<file path="config.mk">
export PLATFORM = ihp-sg13g2
export DESIGN_NAME = btn_conditioner
export DESIGN_NICKNAME = d
export VERILOG_FILES = /design/src/rtl/btn_conditioner_pkg.sv /design/src/rtl/btn_debounce_ch.sv /design/src/rtl/btn_conditioner.sv
export SDC_FILE = /design/constraint.sdc
export NUM_CORES = 1
export LEC_CHECK = 0
export BUFFER_PORTS_ARGS = -buffer_cell sg13g2_buf_2
export CAP_MARGIN = 10
export CORE_MARGIN = 18
export CORE_UTILIZATION = 57
export DETAILED_ROUTE_END_ITERATION = 8
export GPL_ROUTABILITY_DRIVEN = 0
export HOLD_SLACK_MARGIN = 0.08
export MAX_ROUTING_LAYER = Metal4
export PLACE_DENSITY = 0.77
export SLEW_MARGIN = 20
export SYNTH_ARGS = -nofsm -noshare
export SYNTH_HDL_FRONTEND = slang
export SYNTH_SLANG_ARGS = --single-unit
</file>
<file path="constraint.sdc">
create_clock -name clk -period 3.7 [get_ports clk]
set_input_delay 0.74 -clock clk [delete_from_list [all_inputs] [get_ports clk]]
set_output_delay 0.74 -clock clk [all_outputs]
set_load 0.02 [all_outputs]
</file>
<file path="src/rtl/btn_conditioner_pkg.sv">
// ---------------------------------------------------------------------------
// btn_conditioner_pkg
//   Shared definitions for the pushbutton conditioning stage:
//   - per-channel debounce FSM state encoding
//   - default debounce constants for a 100 MHz system clock
//   - a small helper that decodes the debounced level from a state
// ---------------------------------------------------------------------------
package btn_conditioner_pkg;

    // Debounce FSM state encoding (2 bits, fixed values).
    typedef enum logic [1:0] {
        ST_IDLE         = 2'd0,
        ST_WAIT_PRESS   = 2'd1,
        ST_PRESSED      = 2'd2,
        ST_WAIT_RELEASE = 2'd3
    } btn_state_t;

    // 20 ms of stability at 100 MHz.
    localparam int DEFAULT_STABLE_CYCLES = 2_000_000;
    localparam int DEFAULT_CNT_W         = 21;

    // The debounced level is "pressed" while the FSM sits in either of the
    // two states on the pressed side.
    function automatic logic state_is_pressed(input btn_state_t state);
        return (state == ST_PRESSED) || (state == ST_WAIT_RELEASE);
    endfunction

endpackage : btn_conditioner_pkg

</file>
<file path="src/rtl/btn_debounce_ch.sv">
// ---------------------------------------------------------------------------
// btn_debounce_ch
//   One pushbutton channel: two-flop synchroniser, stability counter and a
//   four-state debounce FSM.
//
// Ports:
//   clk         in  system clock
//   rst         in  asynchronous active-high reset
//   i_btn_raw   in  raw asynchronous button level (1 = pressed)
//   o_level     out debounced level (decode of the state register)
//   o_press     out one-cycle pulse on an accepted 0->1 transition
//   o_release   out one-cycle pulse on an accepted 1->0 transition
//
// Parameters:
//   STABLE_CYCLES  consecutive synchronised cycles a new value must hold (>= 2)
//   CNT_W          counter width, 2**CNT_W > STABLE_CYCLES-1
// ---------------------------------------------------------------------------
module btn_debounce_ch
    import btn_conditioner_pkg::*;
#(
    parameter int STABLE_CYCLES = DEFAULT_STABLE_CYCLES,
    parameter int CNT_W         = DEFAULT_CNT_W
) (
    input  logic clk,
    input  logic rst,
    input  logic i_btn_raw,
    output logic o_level,
    output logic o_press,
    output logic o_release
);

    localparam logic [CNT_W-1:0] CNT_LAST = CNT_W'(STABLE_CYCLES - 1);
    localparam logic [CNT_W-1:0] CNT_ONE  = CNT_W'(1);

    logic             r_sync1;
    logic             r_sync;
    btn_state_t       r_state;
    logic [CNT_W-1:0] r_cnt;
    logic             r_press;
    logic             r_release;

    // Two-flop synchroniser; only r_sync feeds the FSM.
    // NOTE: sequential state uses non-blocking assignments so every flop
    // samples the pre-edge value of its neighbours, matching real hardware.
    always_ff @(posedge clk or posedge rst) begin
        if (rst) begin
            r_sync1 <= 1'b0;
            r_sync  <= 1'b0;
        end else begin
            r_sync1 <= i_btn_raw;
            r_sync  <= r_sync1;
        end
    end

    // Debounce FSM with registered press/release pulses.
    always_ff @(posedge clk or posedge rst) begin
        if (rst) begin
            r_state   <= ST_IDLE;
            r_cnt     <= '0;
            r_press   <= 1'b0;
            r_release <= 1'b0;
        end else begin
            // Pulses default low so each lasts exactly one cycle.
            r_press   <= 1'b0;
            r_release <= 1'b0;

            unique case (r_state)
                ST_IDLE: begin
                    if (r_sync) begin
                        r_state <= ST_WAIT_PRESS;
                        r_cnt   <= CNT_ONE;
                    end
                end

                ST_WAIT_PRESS: begin
                    if (!r_sync) begin
                        // Bounce: drop back without any output activity.
                        r_state <= ST_IDLE;
                        r_cnt   <= '0;
                    end else if (r_cnt == CNT_LAST) begin
                        r_state <= ST_PRESSED;
                        r_press <= 1'b1;
                    end else begin
                        r_cnt <= r_cnt + CNT_ONE;
                    end
                end

                ST_PRESSED: begin
                    if (!r_sync) begin
                        r_state <= ST_WAIT_RELEASE;
                        r_cnt   <= CNT_ONE;
                    end
                end

                ST_WAIT_RELEASE: begin
                    if (r_sync) begin
                        r_state <= ST_PRESSED;
                        r_cnt   <= '0;
                    end else if (r_cnt == CNT_LAST) begin
                        r_state   <= ST_IDLE;
                        r_release <= 1'b1;
                    end else begin
                        r_cnt <= r_cnt + CNT_ONE;
                    end
                end

                default: begin
                    r_state <= ST_IDLE;
                    r_cnt   <= '0;
                end
            endcase
        end
    end

    // Level comes from the state register alone; no path from i_btn_raw.
    assign o_level   = state_is_pressed(r_state);
    assign o_press   = r_press;
    assign o_release = r_release;

endmodule : btn_debounce_ch

</file>
<file path="src/rtl/btn_conditioner.sv">
// ---------------------------------------------------------------------------
// btn_conditioner
//   Conditions N raw pushbuttons for the graphics block: each channel is
//   synchronised and debounced independently.
//
// Ports:
//   clk          in  system clock (shared with the VGA path)
//   rst          in  asynchronous active-high reset
//   btn_raw      in  [N] raw button levels, 1 = pressed
//   btn_level    out [N] debounced level, 1 = pressed
//   btn_press    out [N] one-cycle pulse on accepted press
//   btn_release  out [N] one-cycle pulse on accepted release
// ---------------------------------------------------------------------------
module btn_conditioner
    import btn_conditioner_pkg::*;
#(
    parameter int N             = 2,
    parameter int STABLE_CYCLES = DEFAULT_STABLE_CYCLES,
    parameter int CNT_W         = DEFAULT_CNT_W
) (
    input  logic         clk,
    input  logic         rst,
    input  logic [N-1:0] btn_raw,
    output logic [N-1:0] btn_level,
    output logic [N-1:0] btn_press,
    output logic [N-1:0] btn_release
);

    for (genvar g = 0; g < N; g++) begin : g_ch
        btn_debounce_ch #(
            .STABLE_CYCLES (STABLE_CYCLES),
            .CNT_W         (CNT_W)
        ) u_ch (
            .clk       (clk),
            .rst       (rst),
            .i_btn_raw (btn_raw[g]),
            .o_level   (btn_level[g]),
            .o_press   (btn_press[g]),
            .o_release (btn_release[g])
        );
    end

endmodule : btn_conditioner
</file>
# --- Yosys cells after proc, flatten, opt, wreduce, memory -nomap -nowiden ---
# Index checks and enable logic that the tools add are counted.
classes:
  n_addsub: 2
  multipliers: 0
  div: 0
  n_lt_le_gt_ge: 0
  eq_ne: 16
  shift: 0
  muxes: 36
  bitwise_logic: 0
  n_reduce_logical: 8
op_table:
  columns: ["op", "count"]
  rows:
  - ["21-bit two-way mux", 10]
  - ["21-bit one-hot mux with 4 select lines", 2]
  - ["21-bit by 1-bit adder with 21-bit output (second input constant)", 2]
  - ["21-bit == test (second input constant)", 2]
  - ["2-bit two-way mux", 12]
  - ["2-bit one-hot mux with 4 select lines", 2]
  - ["1-bit two-way mux", 10]
  - ["2-bit == test (second input constant)", 4]
  - ["4-bit AND reduction", 2]
  - ["3-bit by 1-bit != test with 1-bit output (second input constant)", 2]
  - ["3-bit != test (second input constant)", 2]
  - ["2-bit by 1-bit == test with 1-bit output (second input constant)", 2]
  - ["2-bit logical NOT", 2]
  - ["2-bit by 1-bit != test with 1-bit output (second input constant)", 2]
  - ["2-bit != test (second input constant)", 2]
  - ["2-bit AND reduction", 2]
  - ["1-bit logical OR", 2]
word_totals:
  ff_bits: 54
  latchBits: 0
  ram_bits: 0
  romBits: 0
  input_bits: 4
  n_memories: 0

# --- Logic depth before layout (Yosys ltp) ---
# Gate-level depths: netlist of the first run.
depth:
  word_depth: 4
  depth_mapped: 7
  depth_no_buf: 5

# --- Hierarchy ---
# A second synthesis of the first run with hierarchy kept.
hier_totals:
  cells_unflattened: 290
  hier_area_um2: 5000.3
by_module_without_submodules:
  columns: ["mod", "n_inst", "cells_each", "area_per_inst_um2", "seq_area_each_um2"]
  rows:
  - ["btn_debounce_ch", 2, 145, 2500.1, 1322.7]

# --- Worst setup path after synthesis of the first run ---
# Ideal clock, no wire load.
synth_timing:
  path_type: "reg2reg"
  start: "reg g_ch[0].u_ch.r_cnt[2]"
  end: "reg g_ch[0].u_ch.r_cnt[20]"
  t_arrival_ns: 1.074
  required_time_ns: 3.572
  slack_ns: 2.497
  path_stages_with_launch: 7
  path_buffers: 1
  synth_period_minus_slack_ns: 1.203
  cell_sequence: "dfrbpq_1 nand4_1 or3_1 buf_1 or4_1 or3_1 a21oi_1"
synth_via:
  elab_chain_len: 4
synth_rtl:
  columns: ["element", "line", "rtl"]
  rows:
  - ["from (decl)", "btn_debounce_ch.sv:38", "logic [CNT_W-1:0] r_cnt;"]
  - ["from (signal assigned)", "btn_debounce_ch.sv:84", "r_cnt <= r_cnt + CNT_ONE;"]
  - ["from (signal assigned)", "btn_debounce_ch.sv:103", "r_cnt <= r_cnt + CNT_ONE;"]
  - ["21-bit by 1-bit adder with 21-bit output or 21-bit == test (tied branches)", null, null]
  - ["21-bit two-way mux (*)", "btn_debounce_ch.sv:80, btn_debounce_ch.sv:99", null]
  - ["21-bit two-way mux, on equally long branches", "btn_debounce_ch.sv:96, btn_debounce_ch.sv:76", null]
  - ["21-bit one-hot mux with 4 select lines (*)", "btn_debounce_ch.sv:67", "unique case (r_state)"]
# Mark *: on every way between the ends. The rest lies on a longest branch, timed or not.
# A chain may end at the register's enable or synchronous reset.

# --- Worst setup path after layout of the first run ---
layout_timing:
  start: "reg g_ch[1].u_ch.r_cnt[18]"
  end: "reg g_ch[1].u_ch.r_state[1]"
layout_via:
  elab_chain_len: 3
layout_rtl:
  columns: ["element", "line", "rtl"]
  rows:
  - ["from (decl)", "btn_debounce_ch.sv:38", null]
  - ["from (signal assigned)", "btn_debounce_ch.sv:84", null]
  - ["from (signal assigned)", "btn_debounce_ch.sv:103", null]
  - ["21-bit == test (*)", "btn_debounce_ch.sv:80, btn_debounce_ch.sv:99", null]
  - ["3-bit by 1-bit != test with 1-bit output (no line) or 3-bit != test (tied branches)", null, null]
  - ["4-bit AND reduction (no line) (*)", null, null]
  - ["to (signal assigned)", "btn_debounce_ch.sv:78", "r_state <= ST_IDLE;"]
  - ["to (signal assigned)", "btn_debounce_ch.sv:81", "r_state <= ST_PRESSED;"]
  - ["to (signal assigned)", "btn_debounce_ch.sv:100", "r_state <= ST_IDLE;"]
  - ["to (decl)", "btn_debounce_ch.sv:37", "btn_state_t r_state;"]
# Marked as above.

==> results of run 1 <==
==> worst paths after layout <==
kind	start	to	slack, ns	cells after the start
min reg2reg	g_ch[1].u_ch.r_sync1	g_ch[1].u_ch.r_sync	0.20	0
max in group asynchronous	rst	g_ch[1].u_ch.r_cnt[20]	2.29	5
min	g_ch[1].u_ch.r_sync1	g_ch[1].u_ch.r_sync	0.20	0
min in group asynchronous	rst	g_ch[0].u_ch.r_cnt[6]	0.95	3
max reg2reg	g_ch[1].u_ch.r_cnt[18]	g_ch[1].u_ch.r_state[1]	2.14	5
max	g_ch[1].u_ch.r_cnt[18]	g_ch[1].u_ch.r_state[1]	2.14	5
==> worst max-delay path, delay by kind of cell (launching register included) <==
| family | cells | cell delay [ns] |
|---|---|---|
| mux | 1 | 0.20 |
| flops | 1 | 0.22 |
| simple gates | 4 | 1.03 |
==> area by class of cell <==
class	instances	share of cell area, %
inverter	18	1.84
clock inverter	2	0.205
timing repair buffer	24	3.58
clock buffer	9	2.46
multi-input combinational	229	42.2
sequential	54	49.8
==> registers in the layout, summed over array words and instances, names as in the netlist <==
| name | cells |
|---|---|
| g_ch.u_ch.r_state | 4 |
| g_ch.u_ch.o_press | 2 |
| g_ch.u_ch.r_sync1 | 2 |
| g_ch.u_ch.o_release | 2 |
| g_ch.u_ch.r_cnt | 42 |
| g_ch.u_ch.r_sync | 2 |
==> layer usage <==
layer,part of all wire (%),global-route usage [%],vias up
Metal5,0,-,-
Metal4,1.9,0,0
Metal3,43,8.84,42
Metal2,55,16.4,1012
Metal1,-,-,1193
==> where the power goes <==
| group | switching, W | internal (W) |
|---|---|---|
| Combinational | 0.0000303 | 0.0000161 |
| Clock | 0.000114 | 0.0000913 |
| Sequential | 0.0000105 | 0.000805 |
| Total | 0.000155 | 0.000912 |
==> kinds of logic after synthesis <==
| logic type | after synthesis |
|---|---|
| flip-flops | 54 |
| XOR/XNOR | 15 |
| AO/OA/AOI/OAI | 72 |
| buffers and inverters | 32 |
| multiplexers | 2 |
| AND/OR/NAND/NOR | 140 |
==> layout by cell type, fill, tap and decap left out, types with 5 or more instances in the layout <==
master	instances
a21oi_1	26
and2_1	11
and3_1	6
and4_1	5
buf_1	15
buf_2	9
buf_4	9
dfrbpq_1	54
inv_1	20
nand2_1	22
nand2b_1	7
nand3_1	20
nand4_1	11
nor2_1	21
nor3_1	10
nor4_1	9
o21ai_1	41
xnor2_1	12
==> per-stage QoR <==
stage	hold WS (ns)	utilization, %
finish	0.196	62.3
global route	0.207	62.3
CTS	0.201	62.3
detailed placement	0.185	60.6
global placement	0.184	60.6
floorplan	0.184	-
==> impl_metrics.csv, run 1 <==
group,metric,value,unit
synthesis,number_of_warnings_reported_in_the_yosys_synthesis_log,1,
worst_setup_path,slowest_stage_cell_on_the_critical_path,"nor4_1",
place,area_after_detailed_placement,5170,sq um
timing,final.period_utilization,42.3,%
grt,grt_max_degree,9,
synthesis,synth_top_area_share,52.0,%
drt,dr.pass1.iters,4,
synthesis,synth.cell_area,5090,sq um
clocking,tritoncts_sink_count,54,
place,port_buffers,9,
status,result_of_the_run,"completed",
timing,final_skew,0.00601,ns
clocking,clk-insertion-delay-late,0.23,ns
worst_setup_path,path_max_fanout,5,
drt,routed_wire_length_per_instance,21.2,um
clocking,cts.hold.buffers_added,0,
timing,timing.final.ws_setup,2.14,ns
clocking,total_of_cells_resized_after_clock_tree_synthesis,0,
worst_setup_path,cp.required,3.81,ns
synthesis,synthTopCellsByCount,"dfrbpq_1 (54), o21ai_1 (41), a21oi_1 (26)",
clocking,cts_tree,"done",
worst_setup_path,critical_path_arrival,1.67,ns
synthesis,synthCells,315,
power,total_leakage_power,224,nW
timing,hold_violations,0,
power,power_density,201,nW/um^2
clocking,clockBufferDepth,2,
grt,grt_pass1_wl,12300,um
synthesis,postSynthRegisterBits,54,
timing,period_minus_slack,1.56,ns
floorplan,io_pins,10,
synthesis,post_synth_main_area_contributors,"dfrbpq_1 (52%), o21ai_1 (7.3%), a21oi_1 (4.6%), nand3_1 (3.6%), xnor2_1 (3.4%)",
drt,vias_per_cell,6.69,
worst_hold_path,hold_path_class,"register to register",
synthesis,synth_simple_gate_area_share,25.9,%
drt,metal4_length,135,um
drt,detailedRoute.firstIterationViolations,186,
synthesis,synth_flop_cell,"dfrbpq_1",
final_layout,flow.area_growth_from_synthesis,4.53,%
worst_setup_path,cpPeakStageDelay,0.43,ns
worst_setup_path,crit_path_start_kind,"register",
drt,drt_drc_violations_left,0,
worst_setup_path,timing.critical_path.cells,"and3_1, nand3_1, nor4_1, nand3_1, mux2_1",
timing,drv_fanout,0,
synthesis,postSynthAreaPerCell,16.1,sq um
synthesis,yosys.area.top_type,"dfrbpq_1",
timing,setup-tns-final,0,ns
worst_setup_path,path_class,"register to register",
final_layout,final.fill_count,427,
floorplan,placement_row_count,24,
timing,max_slew_margin,79.0,%
floorplan,fp.coreArea,8530,sq um
synthesis,synthXorXnorAreaFrac,4.28,%
drt,vias,2247,
timing,fmaxAchievable,0.640,GHz
final_layout,final_layout_size_suffix_gt1_share,5.36,%
synthesis,synth_most_common_cell,"dfrbpq_1",
final_layout,final_antenna_diode_count,0,
final_layout,area.sequential,2650,sq um
place,dp_hpwl,5390,um
drt,metal3WireLength,3030,um
job,timing.max_cap.violations,0,
final_layout,multiInputGateArea,2240,sq um
grt,grt_util_all_layers,8.46,%
grt,grt_antenna_before_repair,0,
grt,number_of_global_route_vias_before_repair,2165,
worst_setup_path,critical_path.most_common_cell,"nand3_1",
floorplan,floorplan.tapcells,0,
timing,rsz0062_at_grt,"no",
timing,worst-slew-pin-transition,0.528,ns
synthesis,complex_gate_fraction_of_the_synthesized_area,13.2,%
final_layout,layout.nets,340,
floorplan,chipWidth,130,um
drt,wl_metal2,3950,um
synthesis,synthDistinctLibCells,25,
floorplan,die_area,17000,sq um
drt,antenna_left,0,
power,vdd_ir_drop_max,1510,uV
clocking,clockRootBuffer,"buf_4",
clocking,cts_htree_levels,3,
final_layout,post-route-cell-area,5320,sq um
floorplan,start_util,59.6,%
clocking,cts_setup_buffers,0,
floorplan,die_h,130,um
grt,remaining_overflow_grt,0,
clocking,tritoncts.num_buffers,9,
synthesis,fraction_of_synthesized_area_in_multiplexers,0.714,%
final_layout,final_cells,336,
power,power.total,0.00107,W
drt,route.final.wire_length,7110,um
worst_setup_path,end_kind,"register",
timing,timing_max_transition_violations_final,0,
place,place_ws,2.05,ns
clocking,clock_pin_slew_of_the_registers_on_the_worst_case_setup_and_hold_paths,0.05,ns
synthesis,synth_sequential_area_ratio,52.0,%
place,numPlacedInstances,325,
synthesis,synth_fp_nets,319,
timing,finalSetupViolCount,0,
synthesis,combinational_family_with_the_most_area_after_synthesis,"simple AND/OR/NAND/NOR gates",
No activity file was read; power rests on OpenSTA's default activity.
==> inputs of run 2 (changes only) <==
CORE_UTILIZATION = 55   (was 57)
PLACE_DENSITY = 0.78   (was 0.77)
clock period = 1.4 ns   (was 3.7 ns; I/O delays follow)
==> run 2 against run 1 <==
- power increased to 2.7 times the previous value
- final area increased by 2.3%
- clock power increased to 2.7 times the previous value
- global-route usage increased by 0.42 points
- flip-flop and latch count unchanged
- register-to-register slack got worse by 2.0 ns
- first-iteration DRC count decreased by 1.1%
- sequential power increased to 2.6 times the previous value
==> impl_metrics.csv, run 2 (same netlist as run 1, synthesis figures left out) <==
group,metric,value,unit
timing,timing.final.ws_setup,0.0895,ns
clocking,clk-insertion-delay-late,0.23,ns
clocking,tritoncts.num_buffers,9,
power,total_leakage_power,248,nW
drt,dr.pass1.iters,4,
drt,vias_per_cell,6.70,
drt,drt_drc_violations_left,0,
drt,antenna_left,0,
timing,setup-tns-final,0,ns
final_layout,mostFrequentLayoutCell,"dfrbpq_1",
final_layout,final_cell_mix,"dfrbpq_1 (54), o21ai_1 (41), a21oi_1 (26), buf_1 (23), nand2_1 (22)",
job,timing.max_cap.violations,0,
drt,vias,2338,
floorplan,start_util,56.3,%
drt,route.final.wire_length,7780,um
power,vdd_ir_drop_max,3040,uV
clocking,cts_tree,"done",
timing,max_slew_margin,88.8,%
place,port_buffers,9,
floorplan,floorplan.tapcells,0,
final_layout,final_layout_size_suffix_gt1_share,7.74,%
worst_setup_path,cp.required,1.50,ns
timing,worst-slew-pin-transition,0.282,ns
final_layout,layout.nets,353,
grt,grt_pass1_wl,12900,um
timing,hold_violations,0,
clocking,tritoncts_sink_count,54,
floorplan,io_pins,10,
clocking,clockBufferDepth,2,
floorplan,die_h,132,um
clocking,clockRootBuffer,"buf_4",
final_layout,area.sequential,2650,sq um
floorplan,chipWidth,132,um
final_layout,multiInputGateArea,2250,sq um
timing,whs,0.134,ns
final_layout,fin_util,60.2,%
grt,grt_util_all_layers,8.88,%
final_layout,final_antenna_diode_count,0,
timing,final_skew,0.00423,ns
floorplan,placement_row_count,25,
grt,grt_antenna_before_repair,0,
timing,period_minus_slack,1.31,ns
drt,detailedRoute.firstIterationViolations,184,
final_layout,flow.area_growth_from_synthesis,6.89,%
timing,drv_fanout,0,
floorplan,fp.coreArea,9030,sq um
timing,rsz0062_at_grt,"no",
drt,routed_wire_length_per_instance,22.3,um
worst_setup_path,cpPeakStageDelay,0.26,ns
clocking,cts_htree_levels,3,
final_layout,registers.top_by_ff_count,"g_ch.u_ch.r_cnt",
clocking,clock_pin_slew_of_the_registers_on_the_worst_case_setup_and_hold_paths,0.05,ns
worst_setup_path,critical_path_arrival,1.41,ns
timing,finalSetupViolCount,0,
worst_setup_path,slowest_stage_cell_on_the_critical_path,"or3_2",
clocking,cts.hold.buffers_added,0,
power,power_density,523,nW/um^2
timing,final.period_utilization,93.6,%
grt,remaining_overflow_grt,0,
worst_setup_path,timing.critical_path.cells,"nand4_1, or3_2, or4_1, or3_1, a21oi_1",
place,dp_hpwl,5800,um
floorplan,die_area,17500,sq um
status,result_of_the_run,"completed",
worst_hold_path,hold_path_class,"input pin to register",
worst_setup_path,path_max_fanout,8,
place,place_ws,0.0724,ns
grt,number_of_global_route_vias_before_repair,2245,
timing,timing_max_transition_violations_final,0,
grt,grt_max_degree,9,
timing,fmaxAchievable,0.763,GHz
worst_setup_path,end_kind,"register",
final_layout,final.fill_count,470,
final_layout,largest_register_ff_count,42,
final_layout,largestRegisters,"g_ch.u_ch.r_cnt (42), g_ch.u_ch.r_state (4)",
worst_setup_path,crit_path_start_kind,"register",
worst_setup_path,path_class,"register to register",
-- run 2: area by class of cell --
type,count,share of cell area [%]
Clock inverter,2,0.200
Multi-Input combinational cell,229,41.4
Sequential cell,54,48.7
Clock buffer,9,2.40
Timing Repair Buffer,37,5.51
Inverter,18,1.84
-- run 2: final timing paths --
check / startpoint / to / slack (ns) / cells past startpoint
worst max-delay path: g_ch[0].u_ch.r_cnt[1] / g_ch[0].u_ch.r_cnt[20] / 0.09 / 5
worst min-delay path: btn_raw[1] / g_ch[1].u_ch.r_sync1 / 0.13 / 1
worst max register to register: g_ch[0].u_ch.r_cnt[1] / g_ch[0].u_ch.r_cnt[20] / 0.09 / 5
worst min register to register: g_ch[1].u_ch.r_sync1 / g_ch[1].u_ch.r_sync / 0.20 / 0
max in group asynchronous: rst / g_ch[0].u_ch.r_cnt[19] / 0.73 / 4
min in group asynchronous: rst / g_ch[1].u_ch.r_cnt[3] / 0.30 / 2
-- run 2: what timing repair did --
| action | CTS | global route |
|---|---|---|
| setup buffers | 0 | 4 |
| resized for setup | 0 | 3 |
| endpoints found under the setup margin | 0 | 10 |
-- run 2: stage by stage --
stage	instances	instance area, sq um	total power [W]
global route	349	5440	0.00293
CTS	345	5400	0.00286
global placement	334	5250	0.00231
detailed placement	334	5250	0.00232
finish	349	5440	0.00284
floorplan	315	5090	0.00227
-- run 2: metal layers --
metal   wire length, um  up-vias  global-route usage (%)
Metal1                -     1221                       -
Metal2             4380     1051                    17.4
Metal3             3100       66                    9.09
Metal4              301        0                   0.136
Metal5                0        -                       -
-- run 2: report_power, final --
| part | switching [W] | internal [W] |
|---|---|---|
| combinational | 0.0000853 | 0.0000474 |
| sequential | 0.0000309 | 0.00213 |
| clock | 0.000312 | 0.000241 |
| total | 0.000428 | 0.00242 |
-- run 2: critical path: cells and delay by family, from the launching register on --
family | cells | cell delay (ns)
AND/OR/NAND/NOR | 4 | 0.86
AO/OA/AOI/OAI | 1 | 0.08
flip-flops | 1 | 0.23
==> inputs of run 3 (changes only) <==
CELL_PAD_IN_SITES_DETAIL_PLACEMENT = 0   (was unset)
CELL_PAD_IN_SITES_GLOBAL_PLACEMENT = 1   (was unset)
CORE_UTILIZATION = 44   (was 55)
PLACE_DENSITY = unset   (was 0.78)
PLACE_DENSITY_LB_ADDON = 0.1   (was unset)
==> run 3 against run 2 <==
- first-iteration DRC count is 16% lower
- clock power is 3.8% higher
- critical path depth stayed put
- non-clock buffer count is 4 higher
- utilization is 12 points lower
- worst hold slack worse by 0.0017 ns
- sequential power hardly changed
- final area is 0.53% higher
- via count is 0.30% lower
- register-to-register slack better by 0.02 ns
- flip-flop and latch count stayed put
- critical path type unchanged
- critical endpoint unchanged
- largest power group unchanged
- highest routed layer unchanged
==> impl_metrics.csv, run 3 (same netlist as run 1, synthesis figures left out) <==
group,metric,value,unit
status,result_of_the_run,"completed",
timing,max_slew_margin,89.7,%
clocking,clockRootBuffer,"buf_4",
floorplan,start_util,44.9,%
grt,grt_max_degree,9,
power,vdd_ir_drop_max,5130,uV
drt,routed_wire_length_per_instance,22.6,um
timing,fmaxAchievable,0.776,GHz
power,total_leakage_power,386,nW
final_layout,largest_register_ff_count,42,
clocking,tritoncts_sink_count,54,
worst_setup_path,cp.required,1.51,ns
floorplan,io_pins,10,
worst_setup_path,critical_path.most_common_cell,"or3_1",
clocking,cts_setup_buffers,0,
worst_setup_path,end_kind,"register",
final_layout,final_layout_size_suffix_gt1_share,6.52,%
clocking,tritoncts.num_buffers,9,
timing,hold_violations,0,
grt,grt_pass1_wl,13400,um
timing,drv_fanout,0,
final_layout,final_cells,353,
final_layout,final_cell_mix,"dfrbpq_1 (54), o21ai_1 (41), buf_1 (29), a21oi_1 (26), nand2_1 (22)",
drt,metal3WireLength,3290,um
place,place_ws,0.103,ns
timing,setup-tns-final,0,ns
clocking,cts_tree,"done",
timing,finalSetupViolCount,0,
floorplan,fp.coreArea,11300,sq um
worst_setup_path,slowest_stage_cell_on_the_critical_path,"or4_1",
floorplan,chipWidth,144,um
timing,rsz0062_at_grt,"no",
floorplan,floorplan.tapcells,0,
grt,number_of_global_route_vias_before_repair,2309,
worst_setup_path,timing.critical_path.cells,"nand4_1, or3_1, or4_1, or3_1, a21oi_1",
clocking,clockBufferDepth,2,
timing,final_skew,0.00593,ns
worst_setup_path,path_class,"register to register",
place,numPlacedInstances,342,
worst_setup_path,crit_path_start_kind,"register",
drt,vias,2331,
drt,dr.pass1.iters,4,
grt,remaining_overflow_grt,0,
timing,worst-slew-pin-transition,0.258,ns
final_layout,registers.top_by_ff_count,"g_ch.u_ch.r_cnt",
worst_setup_path,cpPeakStageDelay,0.26,ns
drt,antenna_left,0,
floorplan,die_area,20600,sq um
final_layout,layout.nets,357,
drt,metal4_length,283,um
place,dp_hpwl,5730,um
final_layout,final_antenna_diode_count,0,
drt,detailedRoute.firstIterationViolations,154,
grt,grt_util_all_layers,8.00,%
timing,timing.final.ws_setup,0.112,ns
place,port_buffers,9,
drt,vias_per_cell,6.60,
floorplan,placement_row_count,28,
clocking,cts_htree_levels,3,
worst_setup_path,path_max_fanout,5,
timing,timing_max_transition_violations_final,0,
timing,final.period_utilization,92.0,%
final_layout,mostFrequentLayoutCell,"dfrbpq_1",
drt,route.final.wire_length,7980,um
drt,wl_metal2,4400,um
grt,grt_antenna_before_repair,0,
final_layout,largestRegisters,"g_ch.u_ch.r_cnt (42), g_ch.u_ch.r_state (4)",
power,power.total,0.00286,W
worst_hold_path,hold_path_class,"input pin to register",
final_layout,flow.area_growth_from_synthesis,7.46,%
timing,period_minus_slack,1.29,ns
worst_setup_path,critical_path_arrival,1.40,ns
power,power_density,524,nW/um^2
job,timing.max_cap.violations,0,
drt,drt_drc_violations_left,0,
floorplan,die_h,144,um
clocking,clk-insertion-delay-late,0.23,ns
timing,whs,0.132,ns
final_layout,final.fill_count,673,
clocking,clock_pin_slew_of_the_registers_on_the_worst_case_setup_and_hold_paths,0.05,ns
run 3: cell types whose count changed in the layout (fill, tap and decap cells not counted), sizes merged:
cell	change
buf	+4
run 3: stage by stage:
step           util (%)  cell area, sq um
6_report           48.2              5460
2_1_floorplan         -              5090
4_1_cts            48.2              5460
3_5_place_dp       47.0              5320
5_1_grt            48.2              5460
3_3_place_gp       47.0              5320
run 3: final timing paths:
check,startpoint,endpoint,slack (ns),cells past startpoint
min,btn_raw[1],g_ch[1].u_ch.r_sync1,0.13,1
max in group asynchronous,rst,g_ch[0].u_ch.r_state[1],0.69,4
max,g_ch[0].u_ch.r_cnt[1],g_ch[0].u_ch.r_cnt[20],0.11,5
min reg2reg,g_ch[0].u_ch.r_sync1,g_ch[0].u_ch.r_sync,0.20,0
min in group asynchronous,rst,g_ch[1].u_ch.r_cnt[5],0.33,2
max reg2reg,g_ch[0].u_ch.r_cnt[1],g_ch[0].u_ch.r_cnt[20],0.11,5
run 3: report_power, final:
part | internal, W | switching, W
Combinational | 0.0000486 | 0.0000841
Sequential | 0.00213 | 0.0000292
Clock | 0.000242 | 0.000332
Total | 0.00242 | 0.000445
run 3: repair_timing:
item / 4_1_cts / 5_1_grt
endpoints found under the setup margin: 0 / 3
hold endpoints to repair: 0 / 0
gates resized for setup: 0 / 1
hold buffers: 0 / 0
run 3: cell type report:
cell class	instances	area, sq um	area share, %
clock buffer	9	131	2.39
clock inverter	2	10.9	0.199
inverter	18	99.8	1.83
multi-input combinational	229	2240	41.1
sequential	54	2650	48.4
timing repair buffer	41	334	6.11
run 3: worst max-delay path, delay by kind of cell, from the launching register on:
family	cells	cell delay (ns)
simple gates	4	0.86
flops	1	0.23
compound gates	1	0.07
run 3: routing by layer:
metal	track usage (%)	part of all wire, %	vias up
Metal5	-	0	-
Metal4	0	3.5	0
Metal3	8.33	41	53
Metal2	15.6	55	1053
Metal1	-	-	1225
